File: src/rtl/truth_table_sweep_pkg.sv
// Shared constants for truth_table_sweep: FSM state encoding and parameter limits.
package tt_pkg;
   typedef logic [1:0] tt_state_t;

   localparam tt_state_t TT_IDLE = 2'd0;
   localparam tt_state_t TT_RUN  = 2'd1;
   localparam tt_state_t TT_DONE = 2'd2;

   localparam int unsigned TT_MAX_N_IN   = 8;
   localparam int unsigned TT_MAX_SETTLE = 15;
   localparam int unsigned TT_CNT_W      = $clog2(TT_MAX_SETTLE + 1);
endpackage

File: src/rtl/truth_table_sweep_if.sv
// Stimulus/capture bus between truth_table_sweep and its surroundings.
// TT_COMPARE_EN adds the reference vector (expected) and the match flag.
interface truth_table_sweep_if #(
   parameter int N_IN = 3
);
   logic                 start;
   logic [N_IN-1:0]      vec;
   logic                 f;
   logic                 busy;
   logic                 done;
   logic [2**N_IN-1:0]   minterms;
   logic [N_IN:0]        ones;
`ifdef TT_COMPARE_EN
   logic [2**N_IN-1:0]   expected;
   logic                 match;

   modport master (output start, f, expected, input vec, busy, done, minterms, ones, match);
   modport slave  (input start, f, expected, output vec, busy, done, minterms, ones, match);
`else
   modport master (output start, f, input vec, busy, done, minterms, ones);
   modport slave  (input start, f, output vec, busy, done, minterms, ones);
`endif
endinterface

File: src/rtl/truth_table_sweep_settle_cnt.sv
// Settle-time counter: clears on i_clr, counts on i_en, flags cnt==SETTLE.
module tt_settle_cnt
   import tt_pkg::*;
#(
   parameter int SETTLE = 1
) (
   input  logic clk,
   input  logic rst,
   input  logic i_clr,
   input  logic i_en,
   output logic o_term
);
   logic [TT_CNT_W-1:0] r_cnt;

   always_ff @(posedge clk) begin
      if (rst || i_clr) begin
         r_cnt <= '0;
      end else if (i_en) begin
         r_cnt <= r_cnt + {{(TT_CNT_W-1){1'b0}}, 1'b1};
      end
   end

   assign o_term = (r_cnt == TT_CNT_W'(SETTLE));
endmodule

File: src/rtl/truth_table_sweep.sv
// Truth-table sweep: walks vec 0..2**N_IN-1, samples f after SETTLE extra cycles.
// Optional macro TT_COMPARE_EN adds a registered compare against bus.expected.
module truth_table_sweep
   import tt_pkg::*;
#(
   parameter int N_IN   = 3,
   parameter int SETTLE = 1
) (
   input logic               clk,
   input logic               rst,
   truth_table_sweep_if.slave bus
);
   localparam int NV = 2**N_IN;

   tt_state_t       r_state;
   logic [N_IN-1:0] r_vec;
   logic [NV-1:0]   r_minterms;
   logic [N_IN:0]   r_ones;
   logic            r_busy;
   logic            r_done;

   logic            w_term;
   logic            w_run;
   logic            w_accept;
   logic            w_sample;
   logic            w_last;
   logic [NV-1:0]   w_mt_next;
   logic [N_IN:0]   w_ones_next;

   // Start is honoured in IDLE and DONE only; a request during RUN is dropped.
   assign w_run       = (r_state == TT_RUN);
   assign w_accept    = !w_run && bus.start;
   assign w_sample    = w_run && w_term;
   assign w_last      = &r_vec;
   assign w_ones_next = r_ones + {{N_IN{1'b0}}, bus.f};

   always_comb begin
      w_mt_next        = r_minterms;
      w_mt_next[r_vec] = bus.f;
   end

   tt_settle_cnt #(
      .SETTLE (SETTLE)
   ) u_settle_cnt (
      .clk    (clk),
      .rst    (rst),
      .i_clr  (w_accept || w_sample),
      .i_en   (w_run && !w_term),
      .o_term (w_term)
   );

   always_ff @(posedge clk) begin
      if (rst) begin
         r_state    <= TT_IDLE;
         r_vec      <= '0;
         r_minterms <= '0;
         r_ones     <= '0;
         r_busy     <= 1'b0;
         r_done     <= 1'b0;
      end else if (w_accept) begin
         r_state    <= TT_RUN;
         r_vec      <= '0;
         r_minterms <= '0;
         r_ones     <= '0;
         r_busy     <= 1'b1;
         r_done     <= 1'b0;
      end else if (w_sample) begin
         r_minterms <= w_mt_next;
         r_ones     <= w_ones_next;
         if (w_last) begin
            r_state <= TT_DONE;
            r_vec   <= '0;
            r_busy  <= 1'b0;
            r_done  <= 1'b1;
         end else begin
            r_vec   <= r_vec + N_IN'(1);
         end
      end
   end

   assign bus.vec      = r_vec;
   assign bus.busy     = r_busy;
   assign bus.done     = r_done;
   assign bus.minterms = r_minterms;
   assign bus.ones     = r_ones;

`ifdef TT_COMPARE_EN
   logic r_match;

   // Judged on the completion edge using the minterm vector as it is being finalised.
   always_ff @(posedge clk) begin
      if (rst || w_accept) begin
         r_match <= 1'b0;
      end else if (w_sample && w_last) begin
         r_match <= (w_mt_next == bus.expected);
      end
   end

   assign bus.match = r_match;
`endif
endmodule
File: src/flat_wrapper.sv
// flat-port wrapper written by rule: the top's interface ports become plain ports
module truth_table_sweep_flat import tt_pkg::*;
#(
   parameter int N_IN   = 3,
   parameter int SETTLE = 1
)
  (clk, rst, bus_start, bus_f, bus_vec, bus_busy, bus_done, bus_minterms, bus_ones);
  truth_table_sweep_if #(.N_IN(N_IN)) bus_i ();
  input logic clk;
  input logic rst;
  input wire logic [$bits(bus_i.start)-1:0] bus_start;
  input wire logic [$bits(bus_i.f)-1:0] bus_f;
  output wire logic [$bits(bus_i.vec)-1:0] bus_vec;
  output wire logic [$bits(bus_i.busy)-1:0] bus_busy;
  output wire logic [$bits(bus_i.done)-1:0] bus_done;
  output wire logic [$bits(bus_i.minterms)-1:0] bus_minterms;
  output wire logic [$bits(bus_i.ones)-1:0] bus_ones;
  assign bus_i.start = bus_start;
  assign bus_i.f = bus_f;
  assign bus_vec = bus_i.vec;
  assign bus_busy = bus_i.busy;
  assign bus_done = bus_i.done;
  assign bus_minterms = bus_i.minterms;
  assign bus_ones = bus_i.ones;
  truth_table_sweep #(.N_IN(N_IN), .SETTLE(SETTLE)) u_core (.clk(clk), .rst(rst), .bus(bus_i));
endmodule
File: config.mk
export PLATFORM = asap7
export DESIGN_NAME = truth_table_sweep_flat
export DESIGN_NICKNAME = d
export VERILOG_FILES = /design/src/rtl/truth_table_sweep_pkg.sv /design/src/rtl/truth_table_sweep_if.sv /design/src/rtl/truth_table_sweep_settle_cnt.sv /design/src/rtl/truth_table_sweep.sv /design/src/flat_wrapper.sv
export SDC_FILE = /design/constraint.sdc
export NUM_CORES = 1
export LEC_CHECK = 0
export BUFFER_PORTS_ARGS = -buffer_cell BUFx4_ASAP7_75t_R
export CAP_MARGIN = 20
export CORE_ASPECT_RATIO = 2
export CORE_MARGIN = 1
export CORE_UTILIZATION = 40
export CORNER = WC
export DETAILED_ROUTE_END_ITERATION = 8
export GPL_TIMING_DRIVEN = 0
export SYNTH_ARGS = -nofsm -noshare
export SYNTH_HDL_FRONTEND = slang
export SYNTH_SLANG_ARGS = --single-unit
File: constraint.sdc
# times in ps, capacitances in fF
create_clock -name clk -period 906 [get_ports clk]
set_input_delay 135.9 -clock clk [delete_from_list [all_inputs] [get_ports clk]]
set_output_delay 135.9 -clock clk [all_outputs]
set_load 1 [all_outputs]
==> parameters.txt, run 1 <==
Parameter                              Value

Clock tree
  Number of buffers added to fix hold violations after cts ... 0
  CTS tree ... built
  Clock buffer count from CTS ... 3
  Clock Tree Root ... BUFx2_ASAP7_75t_R
  Clock sink count ... 21
  Number of levels in the clock H-tree ... 1
  Clock network latency to the later pin of the worst-skew pair ... 70 ps
  Number of gates resized after cts ... 0
  Number of post-CTS setup repair buffers ... 0
  Clock-pin slew on the worst setup and hold paths ... 56 ps
  Buffer depth of the longest clock path ... 2

Worst setup path
  Biggest cell delay along the critical path ... 109 ps
  Cell-by-cell listing of the critical path ... INVx1 > BUFx4
  Combined buffer and inverter count along the critical path ... 2
  Crit path capture type ... output pin
  CP max-delay cell ... DFFHQNx1_ASAP7_75t_R
  Kind of cell with the highest combined delay on the critical path ... flip-flops
  CP Data Required Time ... 770 ps
  Kind of critical path ... register to output pin
  Arrival time of the worst setup path ... 284 ps
  Maximum fanout along the worst path ... 5
  Worst Setup Start Kind ... register

Timing
  Final setup violation count ... 0
  Fin Setup TNS ... 0 ps
  Remaining max-slew budget at the tightest pin ... 0.667
  RSZ-0062 raised after global routing ... false
  Worst-Margin Slew ... 107 ps
  Period minus WS final ... 420 ps
  Final WS setup ... 486 ps
  Hold violation total from the final report ... 0
  Final clock skew ... 5.94 ps
  Share of the cycle needed by the critical path after routing ... 0.463
  Max Clk Rate ... 2380 MHz
  Max Slew Vio Count ... 0

Layout
  Count of filler cells inserted in the layout ... 226
  Footprint of the multi-input gates ... 8.43 um2
  Number of non-filler instances in the completed layout ... 214
  Sequential cell area ... 6.12 um2
  Area growth from synthesis to layout ... 25.6%
  Number of diodes added for antenna fixing ... 0
  Number of nets in the layout ... 153
  Fraction of final layout cells sized beyond drive strength 1 ... 0.405

Synthesis
  Register bit total from synthesis ... 21
  Average footprint of a synthesized cell ... 0.130 um2
  Cell types occupying the most area after synthesis ... DFFHQNx1_ASAP7_75t_R, AND3x1_ASAP7_75t_R, AND5x2_ASAP7_75t_R
  Share of the synthesized area in the top cell type ... 0.378
  Basic-gate share of the synthesized area counting and, or, nand and nor cells ... 0.324
  Top flip-flop cell by instance count after synthesis ... DFFHQNx1_ASAP7_75t_R
  Most instantiated cells after synthesis ... DFFHQNx1_ASAP7_75t_R, INVx1_ASAP7_75t_R, AND3x1_ASAP7_75t_R
  Combinational family with the most area after synthesis ... simple AND/OR/NAND/NOR gates
  Post-synthesis cell type with the largest combined area ... DFFHQNx1_ASAP7_75t_R
  Post-synthesis share of cell area spent on full adders, half adders and majority gates ... 0
  Area share of xor/xnor cells in the synthesized design ... 0.0297
  Cell area after synthesis ... 16.2 um2
  Net count of the mapped netlist ... 129
  Synth warnings ... 1
  Fraction of registers with async set/reset ... 0
  Distinct cells, synth ... 28
  Post-synthesis instance total ... 125
  Count leader, synth ... DFFHQNx1_ASAP7_75t_R
  Compound-Gate Fraction of Synth Area ... 0.166
  Register area share after synthesis ... 0.378

Power
  Total power per unit cell area ... 1800 mW/mm2
  Worst vdd rail ir drop ... 0.707 mV
  Leakage component of the power ... 287 nW
  Total power consumption of the routed design ... 0.0366 mW

Detailed routing
  First-pass iteration count of the detailed router ... 2
  Number of design-rule violations left by the first detailed-router iteration ... 17
  Avg Vias per Cell ... 5.21
  Routed via count ... 1115
  Wire length per cell ... 1.31 um
  DRT Wirelength ... 280 um
  Antenna-violating nets left ... 0
  Number of DRC violations after detailed routing ... 0

Worst hold path
  HP Class ... register to register

GRT
  Overflow left after global routing ... 0
  Number of global-route vias before repair ... 1090
  Largest net degree at the start of global routing ... 12
  First-pass GRT wire length ... 461 um
  Global Route Usage Sum ... 0.0488

Place
  Routability Congestion ... 0.507
  Final HPWL DP ... 214 um
  Pre-CTS worst setup slack ... 501 ps
  Number of placed instances with taps included ... 210
  Port Buffers ... 19

Die
  Number of core rows ... 33
  Full die area ... 71.5 um2
  Die outline width ... 6.50 um
  Core ar. ... 39.5 um2
  Starting density of the core ... 0.411
  I/O pin count ... 21
  Die H ... 11.0 um

Outcome
  Outcome ... completed

Flow run
  Reported max-cap violation count ... 0
[worst reg2reg max path, stage delays in order, from the launching register on]
cell                  delay, ps
DFFHQNx1_ASAP7_75t_R        119
AND3x2_ASAP7_75t_R           68
AND5x2_ASAP7_75t_R           87
AND5x2_ASAP7_75t_R           71
AO31x2_ASAP7_75t_R           35
[cells in the final DEF, fill, tap and decap left out]
| cell | n |
|---|---|
| AND3x1_ASAP7_75t_R | 12 |
| BUFx4_ASAP7_75t_R | 19 |
| OAI21x1_ASAP7_75t_R | 1 |
| AND3x2_ASAP7_75t_R | 1 |
| OR5x1_ASAP7_75t_R | 4 |
| INVx3_ASAP7_75t_R | 1 |
| OA21x2_ASAP7_75t_R | 2 |
| INVx1_ASAP7_75t_R | 19 |
| AND2x2_ASAP7_75t_R | 8 |
| OA211x2_ASAP7_75t_R | 4 |
| BUFx3_ASAP7_75t_R | 2 |
| BUFx2_ASAP7_75t_R | 8 |
| BUFx6f_ASAP7_75t_R | 1 |
| NAND3x1_ASAP7_75t_R | 1 |
| NAND2x1_ASAP7_75t_R | 8 |
| INVx2_ASAP7_75t_R | 1 |
| DFFHQNx1_ASAP7_75t_R | 21 |
| AO21x1_ASAP7_75t_R | 9 |
| NOR2x1_ASAP7_75t_R | 4 |
| AND5x2_ASAP7_75t_R | 3 |
| OR4x1_ASAP7_75t_R | 2 |
| AO21x2_ASAP7_75t_R | 3 |
| INVx4_ASAP7_75t_R | 1 |
| XOR2x2_ASAP7_75t_R | 1 |
| AND5x1_ASAP7_75t_R | 4 |
| AO32x1_ASAP7_75t_R | 1 |
| OR3x1_ASAP7_75t_R | 2 |
| AO31x2_ASAP7_75t_R | 3 |
| XNOR2x2_ASAP7_75t_R | 2 |
[registers in the layout (all words and copies together) (netlist names)]
register,count
u_core.u_settle_cnt.r_cnt,4
u_core.bus.vec,3
u_core.bus.ones,4
u_core.bus.minterms,8
u_core.r_state,2
[cells by family after synthesis]
kind of cell	after synthesis
AO/OA/AOI/OAI	23
flip-flops	21
AND/OR/NAND/NOR	49
buffers and inverters	29
XOR/XNOR	3
[power breakdown]
| group | internal [mW] | total [mW] | switching [mW] |
|---|---|---|---|
| Combinational | 0.00179 | 0.00416 | 0.00214 |
| Sequential | 0.0219 | 0.0223 | 0.000410 |
| Clock | 0.00351 | 0.0101 | 0.00657 |
[final cells by class]
class                   count  area share
plain buffers               7      0.0301
clock buffers               4      0.0143
inverters                  22      0.0515
multi-input cells          75       0.414
flip-flops and latches     21       0.301
well taps                  66      0.0945
repair buffers             19      0.0952
[worst paths after layout]
kind | from | endpoint | slack (ps) | cells after the start
max | u_core.bus.ones[0] | bus_ones[0] | 486 | 2
min | u_core.bus.minterms[3] | u_core.bus.minterms[3] | 95 | 2
max reg2reg | u_core.u_settle_cnt.r_cnt[1] | u_core.bus.minterms[3] | 508 | 4
min reg2reg | u_core.bus.minterms[3] | u_core.bus.minterms[3] | 95 | 2
[per-layer routing]
metal,share of wire,vias up,wire [um],global-route usage
M1,-,476,-,-
M2,0.39,589,109,0.102
M3,0.52,40,146,0.0994
M4,0.054,10,15,0.0142
M7,0,-,0,0
M5,0.032,0,9,0.0211
M6,0,0,0,0
[metrics by stage]
step / utilization / cell area, um2 / hold WS [ps]
finish: 0.516 / 20.4 / 95.0
global route: 0.516 / 20.4 / 101
CTS: 0.516 / 20.4 / 96.6
detailed placement: 0.509 / 20.1 / 97.4
global placement: 0.509 / 20.1 / 96.1
floorplan: - / 16.2 / 97.9
Note: power is estimated with default switching activity, not from simulation.
==> run 2, diff against run 1 <==
Clock period 906 ps to 340 ps, I/O delays scaled along.
==> parameters.txt, run 2 (same netlist as run 1, synthesis figures left out) <==
Parameter                              Value

Worst hold path
  Worst hold path depth ... 3 (+1)
  HP Class ... input port to register
  Worst Hold Endpoint ... u_core.r_state[0]
  Origin of the worst min-delay path ... rst

Timing
  Remaining max-slew budget at the tightest pin ... 0.672 (+0.00593)
  Share of the cycle needed by the critical path after routing ... 1.03
  Final clock skew ... 5.66 ps (-0.270 ps)
  Period minus WS final ... 350 ps
  Hold violation total from the final report ... 0 (unchanged)
  Final WS setup ... -9.64 ps (-496 ps)
  Worst-Margin Slew ... 105 ps (-1.90 ps)
  RSZ-0062 raised after global routing ... true
  Max Clk Rate ... 2860 MHz
  Final setup violation count ... 4 (+4)
  Max Slew Vio Count ... 0 (unchanged)

Worst setup path
  Maximum fanout along the worst path ... 3 (-2)
  Register-to-Register Setup Slack ... -10 ps (-518 ps)
  R2r startpoint ... u_core.u_settle_cnt.r_cnt[3]
  Kind of critical path ... register to register
  Crit path capture type ... register
  Reg2reg path depth ... 6 (+2)
  Arrival time of the worst setup path ... 421 ps (+137 ps)
  CP Data Required Time ... 411 ps (-359 ps)
  Endpoint of the worst-slack reg-to-reg timing path ... u_core.bus.minterms[7]
  Worst Setup Start Kind ... register

GRT
  Number of global-route vias before repair ... 1181 (+8.3%)
  Global Route Usage Sum ... 0.0553 (+0.00651)
  Largest net degree at the start of global routing ... 12 (unchanged)
  First-pass GRT wire length ... 513 um (+11%)
  Overflow left after global routing ... 0 (unchanged)

Layout
  Number of nets in the layout ... 171 (+12%)
  Most frequent standard cell in the layout excluding fill and tap cells ... DFFHQNx1_ASAP7_75t_R
  Max reg flops ... 8 (unchanged)
  Fraction of final layout cells sized beyond drive strength 1 ... 0.470 (+0.0645)
  Commonest non-fill, non-tap cells in the layout ... DFFHQNx1_ASAP7_75t_R, BUFx4_ASAP7_75t_R, INVx1_ASAP7_75t_R
  Area growth from synthesis to layout ... 36.0%
  Number of diodes added for antenna fixing ... 0 (unchanged)

Clock tree
  Clock-pin slew on the worst setup and hold paths ... 55 ps (about the same)
  Buffer depth of the longest clock path ... 2 (unchanged)
  Clock network latency to the later pin of the worst-skew pair ... 69 ps (about the same)
  Clock buffer count from CTS ... 3 (unchanged)
  Number of levels in the clock H-tree ... 1 (unchanged)
  Clock Tree Root ... BUFx2_ASAP7_75t_R
  CTS tree ... built
  Clock sink count ... 21 (unchanged)

Die
  Starting density of the core ... 0.411 (unchanged)
  Die outline width ... 6.50 um (unchanged)
  Core ar. ... 39.5 um2 (unchanged)
  Die H ... 11.0 um (unchanged)
  Full die area ... 71.5 um2 (unchanged)
  I/O pin count ... 21 (unchanged)
  Number of core rows ... 33 (unchanged)

Outcome
  Violations in the final reports ... negative setup slack
  Outcome ... finished with violations

Place
  Port Buffers ... 19 (unchanged)
  Final HPWL DP ... 215 um (+0.51%)
  Pre-CTS worst setup slack ... -29.6 ps (-530 ps)
  Routability Congestion ... 0.497 (-2.0%)

Detailed routing
  Wire length per cell ... 1.34 um (+2.5%)
  First-pass iteration count of the detailed router ... 2 (unchanged)
  Routed via count ... 1228 (+10%)
  Avg Vias per Cell ... 5.29 (+1.6%)
  Number of DRC violations after detailed routing ... 0 (unchanged)
  DRT Wirelength ... 311 um (+11%)
  Antenna-violating nets left ... 0 (unchanged)
  Number of design-rule violations left by the first detailed-router iteration ... 8 (-9)

Power
  Total power consumption of the routed design ... 0.0995 mW (+170%)
  Worst vdd rail ir drop ... 1.67 mV (+140%)
  Total power per unit cell area ... 4510 mW/mm2 (+150%)
  Leakage component of the power ... 320 nW (+11%)

Flow run
  Reported max-cap violation count ... 0 (unchanged)
==> run 2: cell types whose count changed in the layout (fill, tap and decap cells not counted), sizes merged <==
cell  previous run  this run
AND5             7         8
BUF             30        47
==> run 2: through the flow <==
step / hold WS [ps] / cell area, um2 / instances / setup TNS, ps / utilization
global placement: 96.0 / 20.1 / 210 / -413 / 0.509
floorplan: 91.0 / 16.2 / 125 / -47.9 / -
global route: 16.3 / 22.0 / 232 / -72.7 / 0.559
detailed placement: 95.5 / 20.1 / 210 / -424 / 0.509
finish: 19.8 / 22.0 / 232 / -20.2 / 0.559
CTS: 18.6 / 21.4 / 224 / -12.8 / 0.542
==> run 2: worst max path at each step <==
stage / from / to / slack, ps
after global routing: u_core.u_settle_cnt.r_cnt[3] / u_core.bus.minterms[7] / -15
after CTS: u_core.r_state[0] / u_core.bus.minterms[6] / -6
after detailed placement: u_core.r_state[0] / u_core.bus.vec[0] / -30
final: u_core.u_settle_cnt.r_cnt[3] / u_core.bus.minterms[7] / -10
after global placement: u_core.u_settle_cnt.r_cnt[1] / u_core.bus.minterms[7] / -27
after floorplan: u_core.u_settle_cnt.r_cnt[1] / u_core.bus.minterms[1] / -9
==> run 2: power breakdown <==
group	switching, mW	internal [mW]	leakage, nW
Combinational	0.00700	0.00664	263
Sequential	0.000687	0.0583	53.2
Clock	0.0173	0.00934	3.77
==> run 2: metal layers <==
metal	share of wire	vias up	GRT usage	routed length, um
M1	-	516	-	-
M2	0.38	644	0.108	119
M3	0.52	54	0.120	161
M4	0.055	14	0.0160	17
M5	0.039	0	0.0234	12
M6	0	0	0	0
M7	0	-	0	0
==> run 2: layout make-up <==
cell class | count | area (um2)
Fill cell | 227 | 17.4
Multi-Input combinational cell | 76 | 8.70
Sequential cell | 21 | 6.12
Timing Repair Buffer | 40 | 3.62
Tap cell | 66 | 1.92
Inverter | 22 | 1.08
Buffer | 3 | 0.306
Clock buffer | 4 | 0.292
==> run 2: critical path: stages, from the launching register on <==
cell                  delay [ps]
DFFHQNx1_ASAP7_75t_R         101
BUFx3_ASAP7_75t_R             37
NAND3x1_ASAP7_75t_R           17
OR5x1_ASAP7_75t_R             72
OR3x1_ASAP7_75t_R             54
BUFx3_ASAP7_75t_R             33
AO21x2_ASAP7_75t_R            36
==> run 2: what timing repair did <==
action | 4_1_cts | 5_1_grt
resized for setup | 5 | 1
hold buffers | 0 | 0
cloned | 1 | 0
setup buffers | 13 | 8
endpoints found under the setup margin | 20 | 12
pin swaps | 7 | 7
==> run 3, diff against run 2 <==
Settings changed: CELL_PAD_IN_SITES_DETAIL_PLACEMENT set to 1, CELL_PAD_IN_SITES_GLOBAL_PLACEMENT set to 1, CORE_UTILIZATION 40 to 39, PLACE_DENSITY_LB_ADDON set to 0.1.
==> parameters.txt, run 3 (same netlist as run 1, synthesis figures left out) <==
Parameter                              Value

Power
  Leakage component of the power ... 340 nW (+6.3%)
  Switching power ... 0.0271 mW (+8.4%)
  Clk network pwr share ... 0.323 (+0.055)
  Part of the power in registers ... 0.539 (-0.054)
  Int Power ... 0.0827 mW (+11%)
  Total power consumption of the routed design ... 0.110 mW (+11%)
  Worst vdd rail ir drop ... 1.89 mV (+14%)
  Total power per unit cell area ... 4800 mW/mm2 (+6.3%)
  Sw Share ... 0.246 (-0.00500)
  Fraction of power consumed by combinational cells ... 0.137 (-0.003)

Flow run
  Reported max-cap violation count ... 0 (unchanged)

Worst hold path
  Worst hold path depth ... 3 (unchanged)
  Origin of the worst min-delay path ... rst
  Worst Hold Endpoint ... u_core.r_state[0]
  HP Class ... input port to register

Place
  Pre-CTS worst setup slack ... -37.0 ps (-7.43 ps)
  Port Buffers ... 19 (unchanged)
  Routability Congestion ... 0.517 (+3.9%)
  Number of placed instances with taps included ... 210 (unchanged)
  Post-place instance area ... 20.1 um2 (unchanged)
  Final HPWL DP ... 261 um (+21%)

Timing
  Share of the cycle needed by the critical path after routing ... 1.02 (-0.00435)
  Max Clk Rate ... 2870 MHz (+0.43%)
  Max Slew Vio Count ... 0 (unchanged)
  Period minus WS final ... 348 ps (-1.48 ps)
  Worst-Margin Slew ... 104 ps (-1.13 ps)
  Final clock skew ... 6.61 ps (+0.949 ps)
  Final setup violation count ... 8 (+4)
  Remaining max-slew budget at the tightest pin ... 0.676 (+0.00353)
  RSZ-0062 raised after global routing ... true
  Final WS setup ... -8.16 ps (+1.48 ps)
  Hold violation total from the final report ... 0 (unchanged)

Outcome
  Outcome ... finished with violations
  Violations in the final reports ... negative setup slack

Detailed routing
  Number of DRC violations after detailed routing ... 0 (unchanged)
  Number of design-rule violations left by the first detailed-router iteration ... 19 (+11)
  Routed via count ... 1310 (+6.7%)
  Wire length per cell ... 1.64 um (+22%)
  First-pass iteration count of the detailed router ... 2 (unchanged)
  Routed length on M2 ... 125 um (+5.0%)
  Avg Vias per Cell ... 5.48 (+3.6%)
  Wire length on M3 ... 232 um (+44%)
  Antenna-violating nets left ... 0 (unchanged)
  DRT Wirelength ... 392 um (+26%)
  M4 wire length ... 17 um (unchanged)

Clock tree
  Clock sink count ... 21 (unchanged)
  Number of levels in the clock H-tree ... 1 (unchanged)
  Clock network latency to the later pin of the worst-skew pair ... 73 ps (+4 ps)
  Clock Tree Root ... BUFx2_ASAP7_75t_R
  CTS tree ... built
  Clock-pin slew on the worst setup and hold paths ... 59 ps (+3 ps)
  Buffer depth of the longest clock path ... 2 (unchanged)
  Clock buffer count from CTS ... 3 (unchanged)
  Number of buffers added to fix hold violations after cts ... 0 (unchanged)

Die
  I/O pin count ... 21 (unchanged)
  Number of core rows ... 33 (unchanged)
  Die outline width ... 6.56 um (+0.89%)
  Die H ... 11.1 um (+1.1%)
  Full die area ... 72.9 um2 (+2.0%)
  Core ar. ... 39.9 um2 (+1.2%)
  Starting density of the core ... 0.406 (-0.00496)

Layout
  Number of nets in the layout ... 178 (+4.1%)
  Number of diodes added for antenna fixing ... 0 (unchanged)
  Sequential cell area ... 6.12 um2 (unchanged)
  Max reg flops ... 8 (unchanged)
  Number of non-filler instances in the completed layout ... 239 (+3.0%)
  Post-route cell area ... 22.9 um2 (+4.1%)
  Commonest non-fill, non-tap cells in the layout ... BUFx2_ASAP7_75t_R, DFFHQNx1_ASAP7_75t_R, BUFx4_ASAP7_75t_R
  Final design utilization ... 0.575 (+0.0159)
  Most frequent standard cell in the layout excluding fill and tap cells ... BUFx2_ASAP7_75t_R
  Count of filler cells inserted in the layout ... 310 (+37%)
  Footprint of the multi-input gates ... 8.88 um2 (+2.0%)
  Fraction of final layout cells sized beyond drive strength 1 ... 0.497 (+0.0272)
  Area growth from synthesis to layout ... 41.5%

Worst setup path
  Biggest cell delay along the critical path ... 94 ps (-7 ps)
  Reg2reg path depth ... 7 (+1)
  Register-to-Register Setup Slack ... -8 ps (about the same)
  CP most frequent cell ... BUFx6f_ASAP7_75t_R
  Crit path capture type ... register
  Endpoint of the worst-slack reg-to-reg timing path ... u_core.bus.minterms[1]
  Kind of cell with the highest combined delay on the critical path ... buffers and inverters
  Critical path depth ... 7 (+1)
  Arrival time of the worst setup path ... 402 ps (-19 ps)
  Combined buffer and inverter count along the critical path ... 4 (+2)
  Cell-by-cell listing of the critical path ... BUFx6f > BUFx2 > AND5x2 > BUFx6f > BUFx3 > NAND2x1 > OA211x2
  Maximum fanout along the worst path ... 4 (+1)
  R2r startpoint ... u_core.r_state[1]
  Kind of critical path ... register to register
  Worst Setup Start Kind ... register
  CP Data Required Time ... 394 ps (-17 ps)
  CP max-delay cell ... DFFHQNx1_ASAP7_75t_R

GRT
  Global Route Usage Sum ... 0.0654 (+0.0101)
  Largest net degree at the start of global routing ... 13 (+1)
  Overflow left after global routing ... 0 (unchanged)
  First-pass GRT wire length ... 600 um (+17%)
  Number of global-route vias before repair ... 1327 (+12%)
run 3: cell types whose count changed in the layout (fill, tap and decap cells not counted):
cell / delta
INVx4_ASAP7_75t_R: -1
BUFx3_ASAP7_75t_R: -6
BUFx10_ASAP7_75t_R: +1
AND5x2_ASAP7_75t_R: +1
BUFx4f_ASAP7_75t_R: +1
BUFx6f_ASAP7_75t_R: +2
AND5x1_ASAP7_75t_R: -1
INVx3_ASAP7_75t_R: +1
BUFx2_ASAP7_75t_R: +9
run 3: per-layer routing:
layer / track usage / share of wire / up-vias
M7: 0 / 0 / -
M6: 0 / 0 / 0
M5: 0.0294 / 0.043 / 2
M4: 0.0140 / 0.043 / 19
M3: 0.164 / 0.59 / 44
M2: 0.101 / 0.32 / 715
M1: - / - / 530
run 3: area by class of cell:
type,count,share of cell area
multi-input cells,76,0.387
flip-flops and latches,21,0.267
repair buffers,47,0.183
well taps,66,0.0839
inverters,22,0.0464
clock buffers,4,0.0184
plain buffers,3,0.0146
run 3: repair_timing:
action / CTS / global route
endpoints found under the setup margin: 23 / 14
resized for setup: 7 / 0
setup buffers: 19 / 9
gates cloned: 1 / 0
pin swaps: 6 / 7
run 3: worst max path at each step:
stage	slack, ps	endpoint	startpoint
6_report	-8	u_core.bus.minterms[1]	u_core.r_state[1]
5_1_grt	-13	u_core.bus.minterms[6]	u_core.r_state[0]
4_1_cts	-12	u_core.bus.minterms[7]	u_core.u_settle_cnt.r_cnt[1]
3_5_place_dp	-37	u_core.bus.minterms[7]	u_core.u_settle_cnt.r_cnt[1]
3_3_place_gp	-30	u_core.bus.vec[0]	u_core.r_state[0]
2_1_floorplan	-9	u_core.bus.minterms[1]	u_core.u_settle_cnt.r_cnt[1]
run 3: power groups by stage:
stage	combinational [mW]	sequential (mW)	clock [mW]
floorplan	0.00811	0.0618	0
global placement	0.0107	0.0620	0
detailed placement	0.0108	0.0621	0
CTS	0.0144	0.0594	0.0360
global route	0.0158	0.0595	0.0371
finish	0.0151	0.0594	0.0356
run 3: worst reg2reg max path: stages (launching register included):
cell and delay (ps):
DFFHQNx1_ASAP7_75t_R 94, BUFx6f_ASAP7_75t_R 38, BUFx2_ASAP7_75t_R 39, AND5x2_ASAP7_75t_R 47, BUFx6f_ASAP7_75t_R 31, BUFx3_ASAP7_75t_R 27
NAND2x1_ASAP7_75t_R 16, OA211x2_ASAP7_75t_R 38
run 3: stage by stage:
| stage | hold slack (ps) | setup TNS [ps] |
|---|---|---|
| floorplan | 91.0 | -47.9 |
| global placement | 95.3 | -457 |
| detailed placement | 95.9 | -542 |
| CTS | 18.4 | -18.8 |
| global route | 18.0 | -109 |
| finish | 17.8 | -44.5 |
